===== config.mk =====
export PLATFORM = ihp-sg13g2
export DESIGN_NAME = snoop_cache_ctrl_flat
export DESIGN_NICKNAME = d
export VERILOG_FILES = /design/src/rtl/snoop_cache_ctrl_if.sv /design/src/rtl/snoop_cache_ctrl.sv /design/src/flat_wrapper.sv
export SDC_FILE = /design/constraint.sdc
export NUM_CORES = 1
export LEC_CHECK = 0
export ABC_AREA = 0
export BUFFER_PORTS_ARGS = -buffer_cell sg13g2_buf_4
export CORE_MARGIN = 22
export CORE_UTILIZATION = 25
export DETAILED_ROUTE_END_ITERATION = 10
export GPL_ROUTABILITY_DRIVEN = 0
export GPL_TIMING_DRIVEN = 1
export SETUP_SLACK_MARGIN = 0.02
export SYNTH_ARGS = -nofsm -noshare
export SYNTH_HDL_FRONTEND = slang
export SYNTH_SLANG_ARGS = --single-unit

===== constraint.sdc =====
create_clock -name clk -period 2.7 [get_ports clk]
set_input_delay 0 -clock clk [delete_from_list [all_inputs] [get_ports clk]]
set_output_delay 0 -clock clk [all_outputs]
set_load 0.005 [all_outputs]

===== src/rtl/snoop_cache_ctrl_if.sv =====
// snoop_cache_ctrl_if: processor, bus, memory and write-back signals of one MSI cache controller
interface snoop_cache_ctrl_if;
  logic req_valid, req_write, busy, resp_valid, bus_blocked, mem_ack, wb_valid;
  logic [2:0] req_addr, wb_addr;
  logic [3:0] req_data, resp_data, mem_data, wb_data;
  logic [8:0] bus_out, bus_in;
  modport master (
    output req_valid, req_write, req_addr, req_data, bus_in, bus_blocked, mem_ack, mem_data,
    input  busy, resp_valid, resp_data, bus_out, wb_valid, wb_addr, wb_data
  );
  modport slave (
    input  req_valid, req_write, req_addr, req_data, bus_in, bus_blocked, mem_ack, mem_data,
    output busy, resp_valid, resp_data, bus_out, wb_valid, wb_addr, wb_data
  );
endinterface


===== src/rtl/snoop_cache_ctrl.sv =====
// snoop_cache_ctrl: MSI controller for a 4-line direct-mapped cache on a snooping bus
module snoop_cache_ctrl (
  input  logic clk,
  input  logic rst_n,
  snoop_cache_ctrl_if.slave io
);
  typedef enum logic [1:0] {IDLE, BUS_REQ, WAIT_MEM} state_t;
  typedef enum logic [1:0] {LI, LS, LM} line_t;
  localparam logic [1:0] RH = 2'b00, RM = 2'b01, WM = 2'b10, INV = 2'b11;
  state_t state, nstate;
  line_t st [4], nst [4];
  line_t sn_nst, ps;
  logic tg [4], ntg [4];
  logic [3:0] dt [4], ndt [4];
  logic pw, npw, vp, nvp, gq, nbusy, nresp, nwb;
  logic [2:0] pa, npa, va, nva, nwa;
  logic [3:0] pd, npd, vd, nvd, nrdata, nwd;
  logic [8:0] gmsg, nbus;
  logic [1:0] sop, si, ri;
  logic gnt, own, sn_hit, sn_wb, acc, hit, victim;
  assign sop = io.bus_in[8:7];
  assign si = io.bus_in[5:4];
  assign ri = io.req_addr[1:0];
  assign gnt = state == BUS_REQ && io.bus_out != {RH, 7'b0} && !io.bus_blocked;
  // our own granted message may echo back on bus_in this cycle or the next
  assign own = (gnt && io.bus_in == io.bus_out) || (gq && io.bus_in == gmsg);
  assign sn_hit = io.bus_in != {RH, 7'b0} && !own && st[si] != LI && tg[si] == io.bus_in[6];
  assign sn_wb = sn_hit && st[si] == LM && (sop == RM || sop == WM);
  assign sn_nst = (sop == RM && st[si] == LM) ? LS :
                  (sop == WM || (sop == INV && st[si] == LS)) ? LI : st[si];
  assign ps = (sn_hit && si == ri) ? sn_nst : st[ri];
  assign acc = io.req_valid && !io.busy && state == IDLE;
  assign hit = ps != LI && tg[ri] == io.req_addr[2];
  assign victim = ps == LM && tg[ri] != io.req_addr[2];
  always_comb begin
    nst = st;
    ntg = tg;
    ndt = dt;
    nstate = state;
    npa = pa;
    npw = pw;
    npd = pd;
    nbus = io.bus_out;
    nresp = 1'b0;
    nrdata = io.resp_data;
    nwb = 1'b0;
    nwa = io.wb_addr;
    nwd = io.wb_data;
    nvp = 1'b0;
    nva = va;
    nvd = vd;
    if (sn_hit) nst[si] = sn_nst;
    if (sn_wb) begin
      nwb = 1'b1;
      nwa = {tg[si], si};
      nwd = dt[si];
    end
    // a deferred victim write-back yields to any snoop write-back
    if (vp && sn_wb) nvp = 1'b1;
    else if (vp) begin
      nwb = 1'b1;
      nwa = va;
      nwd = vd;
    end
    case (state)
      IDLE: if (acc) begin
        npa = io.req_addr;
        npw = io.req_write;
        npd = io.req_data;
        if (hit && (!io.req_write || ps == LM)) begin
          nresp = 1'b1;
          if (io.req_write) ndt[ri] = io.req_data;
          else nrdata = dt[ri];
        end else begin
          nstate = BUS_REQ;
          nbus = hit ? {INV, io.req_addr, 4'h0} :
                 io.req_write ? {WM, io.req_addr, io.req_data} : {RM, io.req_addr, 4'h0};
          if (!hit) nst[ri] = LI;
          if (victim && sn_wb) begin
            nvp = 1'b1;
            nva = {tg[ri], ri};
            nvd = dt[ri];
          end else if (victim) begin
            nwb = 1'b1;
            nwa = {tg[ri], ri};
            nwd = dt[ri];
          end
        end
      end
      BUS_REQ: if (gnt) begin
        nbus = {RH, 7'b0};
        if (io.bus_out[8:7] == INV) begin
          nst[pa[1:0]] = LM;
          ntg[pa[1:0]] = pa[2];
          ndt[pa[1:0]] = pd;
          nstate = IDLE;
          nresp = 1'b1;
        end else nstate = WAIT_MEM;
      end else if (io.bus_out[8:7] == INV && sn_hit && si == pa[1:0] && sn_nst == LI)
        nbus = {WM, pa, pd};
      WAIT_MEM: if (io.mem_ack) begin
        nst[pa[1:0]] = pw ? LM : LS;
        ntg[pa[1:0]] = pa[2];
        ndt[pa[1:0]] = pw ? pd : io.mem_data;
        if (!pw) nrdata = io.mem_data;
        nresp = 1'b1;
        nstate = IDLE;
      end
      default: nstate = IDLE;
    endcase
    nbusy = nstate != IDLE || state != IDLE;
  end
  always_ff @(posedge clk or negedge rst_n)
    if (!rst_n) begin
      state <= IDLE;
      st <= '{default: LI};
      tg <= '{default: 1'b0};
      dt <= '{default: 4'h0};
      pa <= '0;
      pw <= 1'b0;
      pd <= '0;
      vp <= 1'b0;
      va <= '0;
      vd <= '0;
      gq <= 1'b0;
      gmsg <= '0;
      io.busy <= 1'b0;
      io.resp_valid <= 1'b0;
      io.resp_data <= '0;
      io.bus_out <= {RH, 7'b0};
      io.wb_valid <= 1'b0;
      io.wb_addr <= '0;
      io.wb_data <= '0;
    end else begin
      state <= nstate;
      st <= nst;
      tg <= ntg;
      dt <= ndt;
      pa <= npa;
      pw <= npw;
      pd <= npd;
      vp <= nvp;
      va <= nva;
      vd <= nvd;
      gq <= gnt;
      gmsg <= io.bus_out;
      io.busy <= nbusy;
      io.resp_valid <= nresp;
      io.resp_data <= nrdata;
      io.bus_out <= nbus;
      io.wb_valid <= nwb;
      io.wb_addr <= nwa;
      io.wb_data <= nwd;
    end
endmodule

===== src/flat_wrapper.sv =====
// flat-port wrapper written by rule: the top's interface ports become plain ports
module snoop_cache_ctrl_flat 
  (clk, rst_n, io_req_valid, io_req_write, io_req_addr, io_req_data, io_bus_in, io_bus_blocked, io_mem_ack, io_mem_data, io_busy, io_resp_valid, io_resp_data, io_bus_out, io_wb_valid, io_wb_addr, io_wb_data);
  snoop_cache_ctrl_if io_i ();
  input  logic clk;
  input  logic rst_n;
  input wire logic [$bits(io_i.req_valid)-1:0] io_req_valid;
  input wire logic [$bits(io_i.req_write)-1:0] io_req_write;
  input wire logic [$bits(io_i.req_addr)-1:0] io_req_addr;
  input wire logic [$bits(io_i.req_data)-1:0] io_req_data;
  input wire logic [$bits(io_i.bus_in)-1:0] io_bus_in;
  input wire logic [$bits(io_i.bus_blocked)-1:0] io_bus_blocked;
  input wire logic [$bits(io_i.mem_ack)-1:0] io_mem_ack;
  input wire logic [$bits(io_i.mem_data)-1:0] io_mem_data;
  output wire logic [$bits(io_i.busy)-1:0] io_busy;
  output wire logic [$bits(io_i.resp_valid)-1:0] io_resp_valid;
  output wire logic [$bits(io_i.resp_data)-1:0] io_resp_data;
  output wire logic [$bits(io_i.bus_out)-1:0] io_bus_out;
  output wire logic [$bits(io_i.wb_valid)-1:0] io_wb_valid;
  output wire logic [$bits(io_i.wb_addr)-1:0] io_wb_addr;
  output wire logic [$bits(io_i.wb_data)-1:0] io_wb_data;
  assign io_i.req_valid = io_req_valid;
  assign io_i.req_write = io_req_write;
  assign io_i.req_addr = io_req_addr;
  assign io_i.req_data = io_req_data;
  assign io_i.bus_in = io_bus_in;
  assign io_i.bus_blocked = io_bus_blocked;
  assign io_i.mem_ack = io_mem_ack;
  assign io_i.mem_data = io_mem_data;
  assign io_busy = io_i.busy;
  assign io_resp_valid = io_i.resp_valid;
  assign io_resp_data = io_i.resp_data;
  assign io_bus_out = io_i.bus_out;
  assign io_wb_valid = io_i.wb_valid;
  assign io_wb_addr = io_i.wb_addr;
  assign io_wb_data = io_i.wb_data;
  snoop_cache_ctrl u_core (.clk(clk), .rst_n(rst_n), .io(io_i));
endmodule

==> results of run 1 <==
[layer usage]
layer | part of all wire (%) | vias to the layer above | GRT usage (%) | routed length, um
Metal1 | - | 2156 | - | -
Metal2 | 53 | 2063 | 13.1 | 11200
Metal3 | 43 | 136 | 7.97 | 9150
Metal4 | 4.0 | 2 | 0 | 840
Metal5 | 0.014 | - | 0 | 3
[flip-flops by register name, summed over array words and instances, names as in the netlist, 2 cells and up]
name	count
u_core.dt	16
u_core.va	3
u_core.io.wb_data	4
u_core.io.wb_addr	3
u_core.state	2
u_core.io.resp_data	4
u_core.tg	4
u_core.gmsg	9
u_core.pa	3
u_core.st	8
u_core.pd	4
u_core.io.bus_out	9
u_core.vd	4
[cell type report]
| type | instances | area (um2) | share of cell area [%] |
|---|---|---|---|
| Sequential cell | 79 | 3870 | 36.0 |
| Clock buffer | 17 | 749 | 6.98 |
| Timing Repair Buffer | 99 | 1150 | 10.7 |
| Clock inverter | 1 | 5.44 | 0.0507 |
| Multi-Input combinational cell | 401 | 4870 | 45.3 |
| Inverter | 18 | 98.0 | 0.912 |
[timing repair]
item                                   CTS  global route
endpoints found under the hold margin   26             0
setup buffers                            0             0
hold buffers                             9             0
setup endpoints to repair                0             0
[layout by cell type, fill, tap and decap left out, types with 8 or more instances in the layout]
cell type,instances
a22oi_1,8
buf_4,48
nor4_1,9
dlygate4sd3_1,9
a21o_1,11
and2_1,8
nand2_1,69
a221oi_1,18
buf_1,42
nor2b_1,13
dfrbpq_1,79
a21oi_1,28
nor3_1,14
mux2_1,68
nand2b_1,12
o21ai_1,49
nand3_1,15
buf_16,16
nor2_1,22
xor2_1,21
mux4_1,14
inv_1,19
[where the power goes]
part           total [mW]  internal, mW  switching [mW]
logic                1.79         0.871           0.919
clock network        1.26         0.886           0.375
registers            2.51          2.21           0.301
[path summary, 6_finish.rpt]
check	startpoint	to	slack [ps]
setup / recovery	u_core.state[0]	u_core.vd[0]	640
hold / removal	io_mem_data[0]	u_core.io.resp_data[0]	20
setup reg to reg	u_core.state[0]	u_core.vd[0]	640
hold reg to reg	u_core.io.bus_out[6]	u_core.gmsg[6]	270
max in group asynchronous	rst_n	u_core.gmsg[8]	1660
min in group asynchronous	rst_n	u_core.state[0]	300
[logic make-up (layout without fill, tap and decap cells)]
logic type	Yosys count	in the layout	share of synthesized area, %
AND/OR/NAND/NOR	178	178	16.4
AO/OA/AOI/OAI	118	118	13.4
multiplexers	82	82	19.0
flip-flops	79	79	41.7
buffers and inverters	61	135	5.92
XOR/XNOR	23	23	3.59
[Yosys cell counts, drive strengths merged]
master,number,area share (%)
xor2,21,3.3
mux2,68,13
nand3b,2,0.27
xnor2,2,0.31
nand3,15,1.5
nand4,2,0.23
a21oi,31,3.2
and3,2,0.27
buf,43,4.9
and2,8,0.78
a22oi,8,0.93
mux4,14,5.7
nor4,10,1.3
a21o,12,1.7
nor2b,13,1.3
nand2,69,5.4
nand2b,12,1.2
or3,1,0.14
nor2,23,1.8
o21ai,49,4.8
and4,4,0.63
or2,3,0.29
nor3,14,1.4
inv,18,1.1
dfrbpq,79,42
a221oi,18,2.8
[metrics by stage]
step / hold slack (ps) / total power [mW] / cells
floorplan: 81.7 / 3.69 / 541
global placement: 224 / 4.27 / 588
global route: 3.30 / 5.83 / 615
detailed placement: 226 / 4.29 / 588
finish: 20.8 / 5.57 / 615
CTS: 0.938 / 5.57 / 615
[critical path, delay by kind of cell, from the launching register on]
| kind | cells | cell delay (ps) |
|---|---|---|
| flip-flops | 1 | 250 |
| AND/OR/NAND/NOR | 5 | 1100 |
| AO/OA/AOI/OAI | 2 | 210 |
| multiplexers | 1 | 250 |
| buffers and inverters | 1 | 130 |
==> flow_summary.toml, run 1 <==
[drt]
drt_pass1_iterations = 4
post_drt_wl_per_cell_um = 34.5
detail-route-antenna-nets = 0
dr_total_vias = 4357
drt_wl_total_um = 21200
post-route-drc-count = 0
drt_iter0_markers = 262
viasPerCell = 7.08

[sta]
tightest_slew_ps = 485
worst_slack_ps = 641
finalCritPeriodShare_pct = 76.2
finalSetupTns_ps = 0
grt_setup_unrepaired = "false"
max_freq_mhz = 486
hold_viol_final = 0
maxSlewHeadroom_pct = 80.7
fin_worst_skew_ps = 8.85
drv_fanout = 1
final_max_slew_viol_count = 0
fin_crit_ps = 2060
setup_viol = 0

[hold_path]
hold_depth = 3
hp-class = "in -> reg"

[clock_tree]
cts-buffers-inserted = 17
cts_root_buf = "buf_8"
path_clk_slew_ps = 30
clk_latency_ps = 300
cts.sinks = 79
cts_tree = "done"
clockBufferDepth = 2
htree_levels = 4
post_cts_resized = 0

[finish]
syn_to_final_growth_pct = 15.6
fin_area_um2 = 10700
num_antenna_cells = 0
nFillCells = 2398
layout.nets = 642
drive_gt1_share_pct = 11.5
fin_util_pct = 29.5

[logic_synthesis]
synth_nets = 567
synth_area_um2 = 9290
ys_ff_latch = 79
synth_cell_types = 34
ys_warn_count = 1
synthCells = 541
seq_area_frac_synth_pct = 41.7
syn_avg_cell_area_um2 = 17.2

[pwr]
power.density_nw_per_um2 = 518
vdd_drop_max_mv = 6.58
leakagePower_nw = 1670

[floorplan]
row_count = 50
die_area_um2 = 56100
io_pins = 49
core_um2 = 36400
die_y_um = 237
die_w_um = 237
taps = 0
initial_core_util_pct = 25.5

[setup_path]
critPathRequiredTime_ps = 2880
arrival_ps = 2230
cp-end-kind = "flip-flop"
r2r_cells = 9
path_cells = "nand2b_1, nor4_1, and4_1, nor4_2, buf_1, a21oi_1, o21ai_1, nor2_1, mux2_1"
crit_fanout = 8
path_class = "reg -> reg"
critPathLaunchType = "flip-flop"
slowest_delay_ps = 390
cp_slowest_cell = "nor2_1"

[global_routing]
grt_overflow = 0
grt_pass1_wl_um = 32000
grt_util_all_layers_pct = 5.13
antenna_found_initial = 0
grt_pass1_vias = 4497
grt_max_degree = 17

[place]
post-dp-hpwl_um = 16900
pre_cts_ws_ps = 662
dpl-instance-area_um2 = 9840
port_buffers = 48

[outcome]
violations = "max-fanout violations"
outcome = "finished with violations"

[run]
max_cap_viol_count = 0
Power figures use the tool's default switching activity.
==> run 2, diff against run 1 <==
Clock period 2.7 ns to 1.8 ns, I/O delays scaled along.
==> run 2 against run 1 <==
Effect of this change:
- the flow still finishes with violations (max-fanout violations)
- final cell count increased by 8.9%
- maximum frequency increased by 15%
- design area increased by 5.5%
- clock power increased by 52%
- register-to-register slack got worse by 630 ps
- sequential power increased by 47%
- largest power group unchanged
==> flow_summary.toml, run 2 (same netlist as run 1, synthesis figures left out) <==
[sta]
max_freq_mhz = 558
tightest_slew_ps = 456
fin_crit_ps = 1790
maxSlewHeadroom_pct = 81.8
finalSetupTns_ps = 0
hold_viol_final = 0
fin_worst_skew_ps = 3.80
finalCritPeriodShare_pct = 99.5
setup_viol = 0
final_max_slew_viol_count = 0
grt_setup_unrepaired = "true"
drv_fanout = 1

[place]
port_buffers = 48
dpl-instance-area_um2 = 10100
post-place-cells = 624
post-dp-hpwl_um = 17700

[setup_path]
critPathLaunchType = "flip-flop"
path_class = "reg -> reg"
cp_top_family = "simple AND/OR/NAND/NOR gates"
regToRegSetupSlack_ps = 9
path_cells = "nor4_2, nand3_1, and4_2, nor4_2, buf_4, buf_8, nand3_1, a21o_1, a21oi_2, mux2_1"
slowest_delay_ps = 200
endpoint = "u_core.io.resp_data[2]"
crit_fanout = 7
r2r_cells = 10
cp-end-kind = "flip-flop"
cp_slowest_cell = "mux2_1"
startpoint = "u_core.io.bus_out[1]"
critPathRequiredTime_ps = 1980
regToRegEndpoint = "u_core.io.resp_data[2]"
cp.depth = 10
path_buf_inv = 2
reg2reg_from = "u_core.io.bus_out[1]"
arrival_ps = 1970

[clock_tree]
cts_tree = "done"
cts.sinks = 79
cts-buffers-inserted = 17
htree_levels = 4
path_clk_slew_ps = 30
clockBufferDepth = 2
clk_latency_ps = 300
cts_root_buf = "buf_8"

[finish]
layout.nets = 697
num_antenna_cells = 0
fin_util_pct = 31.2
largest_reg_flops = 16
reg_top3 = "u_core.dt (16), u_core.gmsg (9), u_core.io.bus_out (9)"
drive_gt1_share_pct = 14.8
regMostFlops = "u_core.dt"
mostFrequentLayoutCells = "77 x buf_1, 76 x dfrbpq_1, 69 x nand2_1"
final_common_cell = "buf_1"
fin_area_um2 = 11300
stdcell_count = 670
syn_to_final_growth_pct = 22.0
nFillCells = 2393

[drt]
drt_pass1_iterations = 4
detail-route-antenna-nets = 0
dr_total_vias = 4556
post_drt_wl_per_cell_um = 33.0
drt_iter0_markers = 327
post-route-drc-count = 0
viasPerCell = 6.80
drt_wl_total_um = 22100

[global_routing]
grt_util_all_layers_pct = 5.36
use_metal2_pct = 13.8
use_metal4_pct = 0
antenna_found_initial = 0
grt_pass1_wl_um = 33300
gr-max-usage-layer = "Metal2"
grt_max_degree = 17
gr-usage-metal3_pct = 8.23
grt_overflow = 0
grt_pass1_vias = 4622

[outcome]
outcome = "finished with violations"
violations = "max-fanout violations"

[hold_path]
hold_depth = 3
hp-class = "in -> reg"

[run]
max_cap_viol_count = 0

[floorplan]
die_w_um = 237
die_y_um = 237
row_count = 50
io_pins = 49
initial_core_util_pct = 25.5
die_area_um2 = 56100
core_um2 = 36400
taps = 0

[pwr]
power.density_nw_per_um2 = 758
leakagePower_nw = 1630
vdd_drop_max_mv = 24.1
[run 2: cell types whose count changed in the layout (fill, tap and decap cells not counted), sizes merged]
cell         delta
buf            +51
dlygate4sd3     +4
[run 2: worst min-delay path by stage]
stage / startpoint / end / slack [ps]
after global routing: io_mem_data[0] / u_core.io.resp_data[0] / 10
after detailed placement: io_mem_ack / u_core.state[1] / 200
after CTS: io_mem_data[0] / u_core.io.resp_data[0] / 2
final: io_mem_data[0] / u_core.io.resp_data[0] / 20
after floorplan: io_mem_ack / u_core.state[1] / 80
after global placement: io_mem_ack / u_core.state[1] / 200
[run 2: per-layer routing]
metal   wire [um]  vias up
Metal1          -     2268
Metal4        853        2
Metal2      11800     2147
Metal5         24        -
Metal3       9450      139
[run 2: worst register-to-register path, stage by stage (launching register included)]
cell	delay [ps]
dfrbpq_2	190
nor4_2	140
nand3_1	130
and4_2	160
nor4_2	150
buf_4	170
buf_8	90
nand3_1	140
a21o_1	160
a21oi_2	150
mux2_1	200
[run 2: repair_timing]
| item | 4_1_cts | 5_1_grt |
|---|---|---|
| gates resized for setup | 1 | 22 |
| endpoints found under the hold margin | 27 | 0 |
| cloned | 0 | 0 |
| setup buffers | 1 | 14 |
| pin swaps | 3 | 19 |
| hold buffers | 13 | 0 |
| endpoints found under the setup margin | 14 | 52 |
[run 2: stage by stage]
| stage | setup WS [ps] | hold WS, ps | power (mW) |
|---|---|---|---|
| floorplan | 176 | 81.7 | 5.54 |
| global placement | 43.5 | 197 | 6.52 |
| detailed placement | 7.89 | 200 | 6.54 |
| CTS | 21.6 | 2.32 | 8.51 |
| global route | -116 | 12.6 | 9.01 |
| finish | 9.28 | 16.5 | 8.59 |
[run 2: power by group]
part / switching (mW) / internal [mW]
clock network: 0.587 / 1.33
logic: 1.50 / 1.47
registers: 0.386 / 3.31
total: 2.47 / 6.12
[run 2: layout make-up]
type                            instances  area [um2]  share of cell area (%)
Multi-Input combinational cell        401        4930                    43.5
Sequential cell                        79        3880                    34.2
Timing Repair Buffer                  154        1680                    14.8
Clock buffer                           17         749                    6.61
Inverter                               18        98.0                   0.865
Clock inverter                          1        5.44                  0.0480
==> run 3, diff against run 2 <==
Settings changed: CORE_UTILIZATION 25 to 55, PLACE_DENSITY set to 0.79.
==> run 3 against run 2 <==
Effect of this change:
- the run ends with max-fanout violations, negative setup slack unresolved
- clock power shrank 40%
- routed wire length fell by 4.1%
- design area fell by 3.7%
- register-to-register slack got worse by 30 ps
- die area down 46%
- combinational power is essentially flat
- global-route usage grew 4.0 points
- sequential share of layout area grew 1.3 points
- critical path type unchanged
- highest routed layer unchanged
==> flow_summary.toml, run 3 (same netlist as run 1, synthesis figures left out) <==
[finish]
mostFrequentLayoutCells = "78 x dfrbpq_1, 68 x mux2_1, 67 x nand2_1"
num_antenna_cells = 0
layout.nets = 681
regMostFlops = "u_core.dt"
syn_to_final_growth_pct = 17.4
reg_top3 = "u_core.dt (16), u_core.gmsg (9), u_core.io.bus_out (9)"
final_common_cell = "dfrbpq_1"
largest_reg_flops = 16
fin_util_pct = 65.5
drive_gt1_share_pct = 15.0
fin_area_um2 = 10900

[global_routing]
grt_pass1_vias = 4644
grt_pass1_wl_um = 32400
grt_max_degree = 17
antenna_found_initial = 0
grt_overflow = 0
grt_util_all_layers_pct = 9.40

[floorplan]
taps = 0
core_um2 = 16700
die_area_um2 = 30300
row_count = 34
io_pins = 49
die_y_um = 174
initial_core_util_pct = 55.8
die_w_um = 174

[sta]
finalSetupTns_ps = -18.4
finalCritPeriodShare_pct = 101
fin_worst_skew_ps = 5.60
hold_viol_final = 0
worst_slack_ps = -18.4
tightest_slew_ps = 423
setup_viol = 1
drv_fanout = 1
fin_crit_ps = 1820
grt_setup_unrepaired = "true"
maxSlewHeadroom_pct = 83.1
final_max_slew_viol_count = 0
max_freq_mhz = 550

[place]
port_buffers = 48
dpl-instance-area_um2 = 10100
post-dp-hpwl_um = 16300
pre_cts_ws_ps = -25.8

[setup_path]
crit_fanout = 4
r2r_cells = 8
cp_top_family = "multiplexers"
critPathLaunchType = "flip-flop"
path_cells = "mux4_1, mux2_1, nor4_2, buf_2, nand3_1, a21o_1, a21oi_2, mux2_1"
slowest_delay_ps = 230
path_buf_inv = 1
reg2reg_from = "u_core.tg[3]"
path_class = "reg -> reg"
critPathRequiredTime_ps = 2010
cp-end-kind = "flip-flop"
regToRegSetupSlack_ps = -20
cp_common_cell = "mux2_1"
cp_slowest_cell = "mux2_1"
arrival_ps = 2030
regToRegEndpoint = "u_core.io.resp_data[1]"

[clock_tree]
cts-buffers-inserted = 17
clk_latency_ps = 340
path_clk_slew_ps = 40
clockBufferDepth = 2
htree_levels = 4
cts_root_buf = "buf_4"
cts.sinks = 79
cts_tree = "done"

[pwr]
p_int_mw = 5.46
sw_frac_of_total_pct = 30.5
p_clk_share_pct = 14.7
p_comb_share_pct = 38.0
power_mw = 7.85
vdd_drop_max_mv = 14.8
p_sw_mw = 2.39
leakagePower_nw = 442
power.density_nw_per_um2 = 719
seqPwrFrac_pct = 47.3

[drt]
wl_metal3_um = 8920
wl_metal2_um = 10700
drt_iter0_markers = 356
drt_pass1_iterations = 5
route.metal4.wl_um = 1580
viasPerCell = 7.35
dr_total_vias = 4804
post_drt_wl_per_cell_um = 32.5
drt_wl_total_um = 21200
post-route-drc-count = 0
detail-route-antenna-nets = 0

[run]
max_cap_viol_count = 0

[hold_path]
hp-start = "io_bus_blocked"
holdPathEnd = "u_core.gq"
hp-class = "in -> reg"
hold_depth = 3

[outcome]
violations = "max-fanout violations, negative setup slack"
outcome = "finished with violations"
[run 3: cell types whose count changed in the layout (fill, tap and decap cells not counted), moves of 3 or more]
cell,before,now
buf_1,77,59
buf_16,16,0
buf_2,11,8
buf_4,49,52
buf_8,5,22
nor3_1,13,10
nor3_2,1,4
[run 3: area by class of cell]
cell class              count  area, um2
fillers                   763       5750
multi-input cells         401       4930
flip-flops and latches     79       3870
repair buffers            138       1610
clock buffers              17        392
inverters                  18       98.0
clock inverters             1       5.44
[run 3: repair_timing]
action / in CTS / in global routing
hold endpoints to repair: 38 / 0
pin swaps: 1 / 28
cloned: 0 / 0
hold buffers: 14 / 0
resized for setup: 1 / 17
endpoints found under the setup margin: 9 / 53
setup buffers: 4 / 7
[run 3: layer usage]
metal	part of all wire [%]	vias up	GRT usage, %
Metal1	-	2245	-
Metal2	50	2267	24.0
Metal3	42	268	14.1
Metal4	7.4	24	0.865
Metal5	0.37	-	0
[run 3: metrics by stage]
step / hold WS (ps) / cells
2_1_floorplan: 81.7 / 541
3_3_place_gp: 195 / 611
3_5_place_dp: 193 / 611
4_1_cts: 9.97 / 647
5_1_grt: 6.19 / 654
6_report: 37.3 / 654
[run 3: worst max-delay path by stage]
stage,from,to,cells after the start
global route,u_core.io.bus_out[1],u_core.io.resp_data[1],9
floorplan,u_core.io.bus_out[7],u_core.io.bus_out[0],12
finish,u_core.tg[3],u_core.io.resp_data[1],8
global placement,u_core.io.bus_out[3],u_core.io.bus_out[2],10
detailed placement,u_core.tg[1],u_core.io.bus_out[6],9
CTS,u_core.io.bus_out[6],u_core.io.resp_data[3],11
[run 3: tightest hold or removal path, cell delays in order]
cell and delay, ps:
buf_4 80, nor2_1 60, and2_1 170
[run 3: power groups by stage]
stage / clock [mW] / sequential, mW / combinational, mW
global placement: 0 / 3.69 / 2.69
finish: 1.16 / 3.71 / 2.98
global route: 1.22 / 3.76 / 3.20
CTS: 1.16 / 3.69 / 2.84
floorplan: 0 / 3.54 / 2.00
detailed placement: 0 / 3.71 / 2.77
